<file path="src/rtl/tlb_req_ctrl.sv">
// Shared TLB front end: round-robin over fetch/data ports, lookup, page walk, insert, flush.
// Optional counters (stat_hits/misses/faults) when TLB_REQ_CTRL_STATS_EN is defined.
module tlb_req_ctrl #(
   parameter int SADDR   = 64,
   parameter int SPAGE   = 12,
   parameter int SPCID   = 12,
   parameter int TIMEOUT = 4
) (
   input  logic               clk,
   input  logic               rst_n,
   input  logic [1:0]         req_valid,
   input  logic [2*SADDR-1:0] req_va,
   input  logic [2*SPCID-1:0] req_pcid,
   output logic [1:0]         req_ready,
   output logic               rsp_valid,
   output logic               rsp_id,
   output logic [SADDR-1:0]   rsp_ta,
   output logic               rsp_fault,
   input  logic               flush_req,
   output logic               flush_done,
   output logic               walk_req,
   output logic [SADDR-1:0]   walk_va,
   output logic [SPCID-1:0]   walk_pcid,
   input  logic               walk_ack,
   input  logic [SADDR-1:0]   walk_pa,
   input  logic               walk_fault,
   output logic [SADDR-1:0]   tlb_va,
   output logic [SPCID-1:0]   tlb_pcid,
   output logic [SADDR-1:0]   tlb_pa,
   output logic               tlb_insert,
   output logic               tlb_shutdown,
   input  logic               tlb_hit,
   input  logic               tlb_miss,
   input  logic [SADDR-1:0]   tlb_ta
`ifdef TLB_REQ_CTRL_STATS_EN
  ,output logic [31:0]        stat_hits,
   output logic [31:0]        stat_misses,
   output logic [31:0]        stat_faults
`endif
);

   localparam int SVPN = SADDR - SPAGE;
   localparam logic [2:0] S_IDLE   = 3'd0;
   localparam logic [2:0] S_LOOKUP = 3'd1;
   localparam logic [2:0] S_WALK   = 3'd2;
   localparam logic [2:0] S_INSERT = 3'd3;
   localparam logic [2:0] S_FLUSH  = 3'd4;
   localparam logic [2:0] S_FWAIT  = 3'd5;
   localparam logic [3:0] TO_LAST  = 4'(TIMEOUT - 1);

   logic [2:0]       state_q, state_d;
   logic [3:0]       cnt_q, cnt_d;
   logic             last_q, last_d;
   logic             id_q, id_d;
   logic [SADDR-1:0] va_q, va_d;
   logic [SPCID-1:0] pcid_q, pcid_d;
   logic [SADDR-1:0] tva_q, tva_d;
   logic [SPCID-1:0] tpcid_q, tpcid_d;
   logic [SADDR-1:0] tpa_q, tpa_d;
   logic             ltr_v_q, ltr_v_d;
   logic [SVPN-1:0]  ltr_vpn_q, ltr_vpn_d;
   logic [SVPN-1:0]  ltr_ppn_q, ltr_ppn_d;
   logic [SPCID-1:0] ltr_pcid_q, ltr_pcid_d;
   logic             rv_q, rv_d;
   logic             rid_q, rid_d;
   logic [SADDR-1:0] rta_q, rta_d;
   logic             rf_q, rf_d;

   logic             sel;
   logic             grant;
   logic             ltr_hit;
   logic [SADDR-1:0] in_va;
   logic [SPCID-1:0] in_pcid;

   assign sel     = (&req_valid) ? ~last_q : req_valid[1];
   assign in_va   = sel ? req_va[2*SADDR-1:SADDR] : req_va[SADDR-1:0];
   assign in_pcid = sel ? req_pcid[2*SPCID-1:SPCID] : req_pcid[SPCID-1:0];
   assign grant   = (state_q == S_IDLE) && !flush_req && (|req_valid);
   // The TLB ignores an unchanged va/pcid, so repeats are served locally
   assign ltr_hit = grant && ltr_v_q &&
                    (in_va[SADDR-1:SPAGE] == ltr_vpn_q) &&
                    (in_pcid == ltr_pcid_q);

   always_comb begin
      state_d    = state_q;
      cnt_d      = cnt_q;
      last_d     = last_q;
      id_d       = id_q;
      va_d       = va_q;
      pcid_d     = pcid_q;
      tva_d      = tva_q;
      tpcid_d    = tpcid_q;
      tpa_d      = tpa_q;
      ltr_v_d    = ltr_v_q;
      ltr_vpn_d  = ltr_vpn_q;
      ltr_ppn_d  = ltr_ppn_q;
      ltr_pcid_d = ltr_pcid_q;
      rv_d       = 1'b0;
      rid_d      = rid_q;
      rta_d      = rta_q;
      rf_d       = rf_q;
      case (state_q)
         S_IDLE: begin
            if (flush_req) begin
               state_d = S_FLUSH;
               cnt_d   = '0;
               ltr_v_d = 1'b0;
            end else if (grant) begin
               last_d = sel;
               id_d   = sel;
               va_d   = in_va;
               pcid_d = in_pcid;
               if (ltr_hit) begin
                  rv_d  = 1'b1;
                  rid_d = sel;
                  rta_d = {ltr_ppn_q, in_va[SPAGE-1:0]};
                  rf_d  = 1'b0;
               end else begin
                  tva_d   = in_va;
                  tpcid_d = in_pcid;
                  cnt_d   = '0;
                  state_d = S_LOOKUP;
               end
            end
         end
         S_LOOKUP: begin
            if (tlb_hit) begin
               rv_d       = 1'b1;
               rid_d      = id_q;
               rta_d      = tlb_ta;
               rf_d       = 1'b0;
               ltr_v_d    = 1'b1;
               ltr_vpn_d  = va_q[SADDR-1:SPAGE];
               ltr_ppn_d  = tlb_ta[SADDR-1:SPAGE];
               ltr_pcid_d = pcid_q;
               state_d    = S_IDLE;
            end else if (tlb_miss || cnt_q == TO_LAST) begin
               state_d = S_WALK;
            end else begin
               cnt_d = cnt_q + 4'd1;
            end
         end
         S_WALK: begin
            if (walk_ack) begin
               if (walk_fault) begin
                  rv_d    = 1'b1;
                  rid_d   = id_q;
                  rta_d   = '0;
                  rf_d    = 1'b1;
                  state_d = S_IDLE;
               end else begin
                  tpa_d   = walk_pa;
                  cnt_d   = '0;
                  state_d = S_INSERT;
               end
            end
         end
         S_INSERT: begin
            if (cnt_q == 4'd1) begin
               rv_d       = 1'b1;
               rid_d      = id_q;
               rta_d      = {tpa_q[SADDR-1:SPAGE], va_q[SPAGE-1:0]};
               rf_d       = 1'b0;
               ltr_v_d    = 1'b1;
               ltr_vpn_d  = va_q[SADDR-1:SPAGE];
               ltr_ppn_d  = tpa_q[SADDR-1:SPAGE];
               ltr_pcid_d = pcid_q;
               state_d    = S_IDLE;
            end else begin
               cnt_d = cnt_q + 4'd1;
            end
         end
         S_FLUSH: begin
            if (cnt_q == 4'd1) state_d = S_FWAIT;
            else cnt_d = cnt_q + 4'd1;
         end
         S_FWAIT: state_d = S_IDLE;
         default: state_d = S_IDLE;
      endcase
   end

   always_ff @(posedge clk or negedge rst_n) begin
      if (!rst_n) begin
         state_q    <= S_IDLE;
         cnt_q      <= '0;
         last_q     <= 1'b1;
         id_q       <= 1'b0;
         va_q       <= '0;
         pcid_q     <= '0;
         tva_q      <= '0;
         tpcid_q    <= '0;
         tpa_q      <= '0;
         ltr_v_q    <= 1'b0;
         ltr_vpn_q  <= '0;
         ltr_ppn_q  <= '0;
         ltr_pcid_q <= '0;
         rv_q       <= 1'b0;
         rid_q      <= 1'b0;
         rta_q      <= '0;
         rf_q       <= 1'b0;
      end else begin
         state_q    <= state_d;
         cnt_q      <= cnt_d;
         last_q     <= last_d;
         id_q       <= id_d;
         va_q       <= va_d;
         pcid_q     <= pcid_d;
         tva_q      <= tva_d;
         tpcid_q    <= tpcid_d;
         tpa_q      <= tpa_d;
         ltr_v_q    <= ltr_v_d;
         ltr_vpn_q  <= ltr_vpn_d;
         ltr_ppn_q  <= ltr_ppn_d;
         ltr_pcid_q <= ltr_pcid_d;
         rv_q       <= rv_d;
         rid_q      <= rid_d;
         rta_q      <= rta_d;
         rf_q       <= rf_d;
      end
   end

   assign req_ready    = grant ? (sel ? 2'b10 : 2'b01) : 2'b00;
   assign rsp_valid    = rv_q;
   assign rsp_id       = rid_q;
   assign rsp_ta       = rta_q;
   assign rsp_fault    = rf_q;
   assign flush_done   = (state_q == S_FWAIT);
   assign walk_req     = (state_q == S_WALK);
   assign walk_va      = va_q;
   assign walk_pcid    = pcid_q;
   assign tlb_va       = tva_q;
   assign tlb_pcid     = tpcid_q;
   assign tlb_pa       = tpa_q;
   assign tlb_insert   = (state_q == S_INSERT);
   assign tlb_shutdown = (state_q == S_FLUSH);

`ifdef TLB_REQ_CTRL_STATS_EN
   logic [31:0] hits_q, hits_d;
   logic [31:0] miss_q, miss_d;
   logic [31:0] flt_q, flt_d;
   logic        hit_ev, miss_ev, flt_ev;

   assign hit_ev  = ltr_hit || (state_q == S_LOOKUP && tlb_hit);
   assign miss_ev = (state_q == S_LOOKUP) && !tlb_hit &&
                    (tlb_miss || cnt_q == TO_LAST);
   assign flt_ev  = (state_q == S_WALK) && walk_ack && walk_fault;

   always_comb begin
      hits_d = hits_q;
      miss_d = miss_q;
      flt_d  = flt_q;
      if (flush_done) begin
         hits_d = '0;
         miss_d = '0;
         flt_d  = '0;
      end else begin
         if (hit_ev && !(&hits_q)) hits_d = hits_q + 32'd1;
         if (miss_ev && !(&miss_q)) miss_d = miss_q + 32'd1;
         if (flt_ev && !(&flt_q)) flt_d = flt_q + 32'd1;
      end
   end

   always_ff @(posedge clk or negedge rst_n) begin
      if (!rst_n) begin
         hits_q <= '0;
         miss_q <= '0;
         flt_q  <= '0;
      end else begin
         hits_q <= hits_d;
         miss_q <= miss_d;
         flt_q  <= flt_d;
      end
   end

   assign stat_hits   = hits_q;
   assign stat_misses = miss_q;
   assign stat_faults = flt_q;
`endif

endmodule

</file>
<file path="config.mk">
export PLATFORM = asap7
export DESIGN_NAME = tlb_req_ctrl
export DESIGN_NICKNAME = d
export VERILOG_FILES = /design/src/rtl/tlb_req_ctrl.sv
export SDC_FILE = /design/constraint.sdc
export NUM_CORES = 1
export LEC_CHECK = 0
export BUFFER_PORTS_ARGS = -buffer_cell BUFx4_ASAP7_75t_R
export CAP_MARGIN = 20
export CELL_PAD_IN_SITES_DETAIL_PLACEMENT = 1
export CELL_PAD_IN_SITES_GLOBAL_PLACEMENT = 1
export CORE_ASPECT_RATIO = 0.7
export CORE_MARGIN = 1.5
export CORE_UTILIZATION = 45
export CORNER = WC
export DETAILED_ROUTE_END_ITERATION = 12
export PLACE_DENSITY_LB_ADDON = 0.1
export SLEW_MARGIN = 40
export SYNTH_ARGS = -nofsm -noshare
export SYNTH_HDL_FRONTEND = slang
export SYNTH_SLANG_ARGS = --single-unit
export TNS_END_PERCENT = 10
</file>
<file path="constraint.sdc">
# times in ps, capacitances in fF
create_clock -name clk -period 900 [get_ports clk]
set_input_delay 135 -clock clk [delete_from_list [all_inputs] [get_ports clk]]
set_output_delay 135 -clock clk [all_outputs]
set_load 3 [all_outputs]
</file>
==> impl_metrics.env <==
export IMPL_layout_min_cycle_time_ps=845
export IMPL_area_growth_syn_to_layout_pct=26.1
export IMPL_internal_power_uw=1610
export IMPL_p_leak_uw=4.26
export IMPL_vias_per_cell=7.84
export IMPL_cts_inserted_buffers=24
export IMPL_rsz0062_at_grt="no"
export IMPL_finalNonFillerCells=3413
export IMPL_cp_max_fo=62
export IMPL_fmax_ghz=1.18
export IMPL_crit_start="last_q"
export IMPL_syn_area_um2=335
export IMPL_ir_drop_mv=2.67
export IMPL_cts_tree="done"
export IMPL_cp_end_kind="flip-flop"
export IMPL_power_density_nw_per_um2=6300
export IMPL_max_stage_delay_ps=107
export IMPL_grt_pass1_wl_um=15600
export IMPL_die_x_um=35.6
export IMPL_ys_types=40
export IMPL_cp_data_required_time_ps=997
export IMPL_post_route_period_util=0.939
export IMPL_r2r_start="last_q"
export IMPL_grt_overflow_total=0
export IMPL_dp_cells=3358
export IMPL_slowest_stage="DFFASRHQNx1"
export IMPL_cts_resized=0
export IMPL_ant_nets=0
export IMPL_slew_headroom=0.386
export IMPL_drv_cap=0
export IMPL_final_common_cell="BUFx4"
export IMPL_clk_path_buf_depth=3
export IMPL_insertion_delay_ps=141
export IMPL_crit_chain="BUFx5 > OA21x2 > AND3x1 > OR5x1 > OR4x1 > OR5x1 > NOR3x2 > NAND2x2 > BUFx6f > AOI22x1"
export IMPL_ys_warnings_count=1
export IMPL_ys_seq_elements=409
export IMPL_crit_type="reg2reg"
export IMPL_pin_count=578
export IMPL_grt_max_degree=93
export IMPL_drc_errors=0
export IMPL_hpwl_um=8400
export IMPL_fin_skew_ps=18.0
export IMPL_ys_seq_area_frac=0.462
export IMPL_syn_inst=2273
export IMPL_critical_path_top_delay_family="simple AND/OR/NAND/NOR gates"
export IMPL_reg2regPathDepth=10
export IMPL_layout_common_cells="BUFx4 (577), DFFASRHQNx1 (409), TIEHIx1 (409)"
export IMPL_setup_viol=0
export IMPL_async_reset_ff_frac=1.00
export IMPL_syn_avg_cell_area_um2=0.148
export IMPL_wl_per_cell_um=3.17
export IMPL_dr_pass1_iters=4
export IMPL_hold_viol_final=0
export IMPL_worstMarginPinSlew_ps=196
export IMPL_htreeDepth=1
export IMPL_p_clk_frac=0.121
export IMPL_endpoint="tlb_va[28]"
export IMPL_p_sw_uw=1050
export IMPL_cp_buffers_inverters=2
export IMPL_status="complete, no violations"
export IMPL_antennaDiodeCount=0
export IMPL_nets=3473
export IMPL_die_h_um=25.8
export IMPL_wl_um=10800
export IMPL_cts_setup_buffers=0
export IMPL_rrSetupSlack_ps=55
export IMPL_io_buffers=577
export IMPL_setup_ws_ps=55.0
export IMPL_dr_total_vias=26761
export IMPL_placementRows=84
export IMPL_die_area_um2=920
export IMPL_p_seq_frac=0.347
export IMPL_worst_setup_path_start_kind="flip-flop"
export IMPL_synth_ff_type="DFFASRHQNx1"
export IMPL_cts_clk_slew_worst_paths_ps=25
export IMPL_hp_class="in2async"
export IMPL_pre_cts_ws_ps=32.6
export IMPL_cts_root_buf="BUFx8"
export IMPL_finalSetupTns_ps=0
export IMPL_grt_pass1_vias=24471
export IMPL_grt_util_all_layers=0.135
export IMPL_place_congestion=0.621
export IMPL_dr_first_iter_drc_count=732
export IMPL_finalMaxSlewViolations=0
export IMPL_start_util=0.454
export IMPL_cts_sinks=409
export IMPL_cp_depth=10
export IMPL_comb_power_share=0.532
export IMPL_rr_endpoint="tlb_va[28]"
export IMPL_switching_share=0.394
export IMPL_drive_above_1_share=0.386
export IMPL_coreArea_um2=739
export IMPL_cp_common_cell="OR5x1"
export IMPL_fill_cells=5160
export IMPL_cp_arrival_ps=942
[layer usage]
layer / global-route usage / vias up / routed length (µm)
M7: 0 / - / 0
M6: 0 / 0 / 0
M5: 0.0487 / 4 / 719
M4: 0.0588 / 511 / 1440
M3: 0.249 / 2097 / 4770
M2: 0.313 / 15111 / 3880
M1: - / 9038 / -
[what timing repair did]
action,in CTS,in global routing
endpoints found under the hold margin,21,0
hold buffers,1,0
endpoints found under the setup margin,0,0
[final cells by class]
type	instances	area [µm²]	area share
well taps	211	6.15	0.0146
clock inverters	12	1.18	0.00279
tie cells	409	17.9	0.0423
repair buffers	663	71.9	0.170
inverters	322	14.1	0.0334
multi-input cells	1355	148	0.350
flip-flops and latches	409	155	0.367
clock buffers	32	8.66	0.0205
[metrics by stage]
step,instance area (µm²),total power [µW],util,hold WS (ps)
final,423,2660,0.573,17.4
after global placement,406,2290,0.550,82.1
after CTS,420,2650,0.569,9.50
after global routing,423,2750,0.573,12.4
after floorplan,353,1890,-,78.6
after detailed placement,410,2330,0.555,83.7
[logic make-up (layout without fill, tap and decap cells)]
logic type             after synthesis  after routing  share of synthesized area
other                                1            409                   0.000130
XOR/XNOR                            49             49                     0.0234
AO/OA/AOI/OAI                      780            780                      0.276
AND/OR/NAND/NOR                    526            526                      0.141
flip-flops                         409            409                      0.462
buffers and inverters              508           1029                     0.0964
[worst min path at each step]
stage | depth (start not counted) | start | slack [ps] | to
CTS | 2 | rst_n | 10 | tlb_pa[40]
floorplan | 1 | id_q | 79 | id_q
finish | 2 | rst_n | 17 | tlb_pa[36]
global placement | 1 | ltr_ppn_q[25] | 82 | ltr_ppn_q[25]
detailed placement | 1 | ltr_ppn_q[13] | 84 | ltr_ppn_q[13]
global route | 2 | rst_n | 12 | tlb_pa[36]
[flip-flops by register name, indices dropped and copies added (netlist names)]
| signal | cells |
|---|---|
| rsp_ta | 64 |
| ltr_vpn_q | 52 |
| tlb_pcid | 12 |
| last_q | 1 |
| tlb_va | 64 |
| ltr_pcid_q | 12 |
| ltr_v_q | 1 |
| state_q | 3 |
| id_q | 1 |
| walk_va | 64 |
| ltr_ppn_q | 52 |
| cnt_q | 4 |
| rsp_valid | 1 |
| walk_pcid | 12 |
| tlb_pa | 64 |
| rsp_id | 1 |
| rsp_fault | 1 |
[synth_stat cells, types with 10 or more instances]
| master | n | share of area |
|---|---|---|
| XOR2x2 | 20 | 0.0096 |
| OA21x2 | 145 | 0.044 |
| AND4x1 | 13 | 0.0040 |
| BUFx3 | 11 | 0.0029 |
| OR4x1 | 15 | 0.0046 |
| NAND2x1 | 198 | 0.052 |
| NOR2x1 | 133 | 0.035 |
| DFFASRHQNx1 | 409 | 0.46 |
| OR2x2 | 32 | 0.0083 |
| XNOR2x2 | 29 | 0.014 |
| INVx1 | 320 | 0.042 |
| AOI21x1 | 114 | 0.040 |
| BUFx12f | 20 | 0.016 |
| OA22x2 | 53 | 0.023 |
| AO32x1 | 16 | 0.0056 |
| AO211x2 | 12 | 0.0083 |
| OA211x2 | 117 | 0.041 |
| AO222x2 | 12 | 0.0063 |
| AO21x1 | 154 | 0.040 |
| AOI211x1 | 11 | 0.0057 |
| AND5x1 | 10 | 0.0035 |
| AND2x2 | 100 | 0.026 |
| AOI22x1 | 132 | 0.057 |
| BUFx2 | 145 | 0.032 |
[power groups by stage]
| stage | sequential (µW) | combinational [µW] | clock (µW) |
|---|---|---|---|
| 6_report | 924 | 1420 | 322 |
| 5_1_grt | 936 | 1480 | 336 |
| 3_5_place_dp | 930 | 1400 | 0 |
| 4_1_cts | 922 | 1400 | 325 |
| 2_1_floorplan | 887 | 1000 | 0 |
| 3_3_place_gp | 925 | 1370 | 0 |
Power figures use the tool's default switching activity.
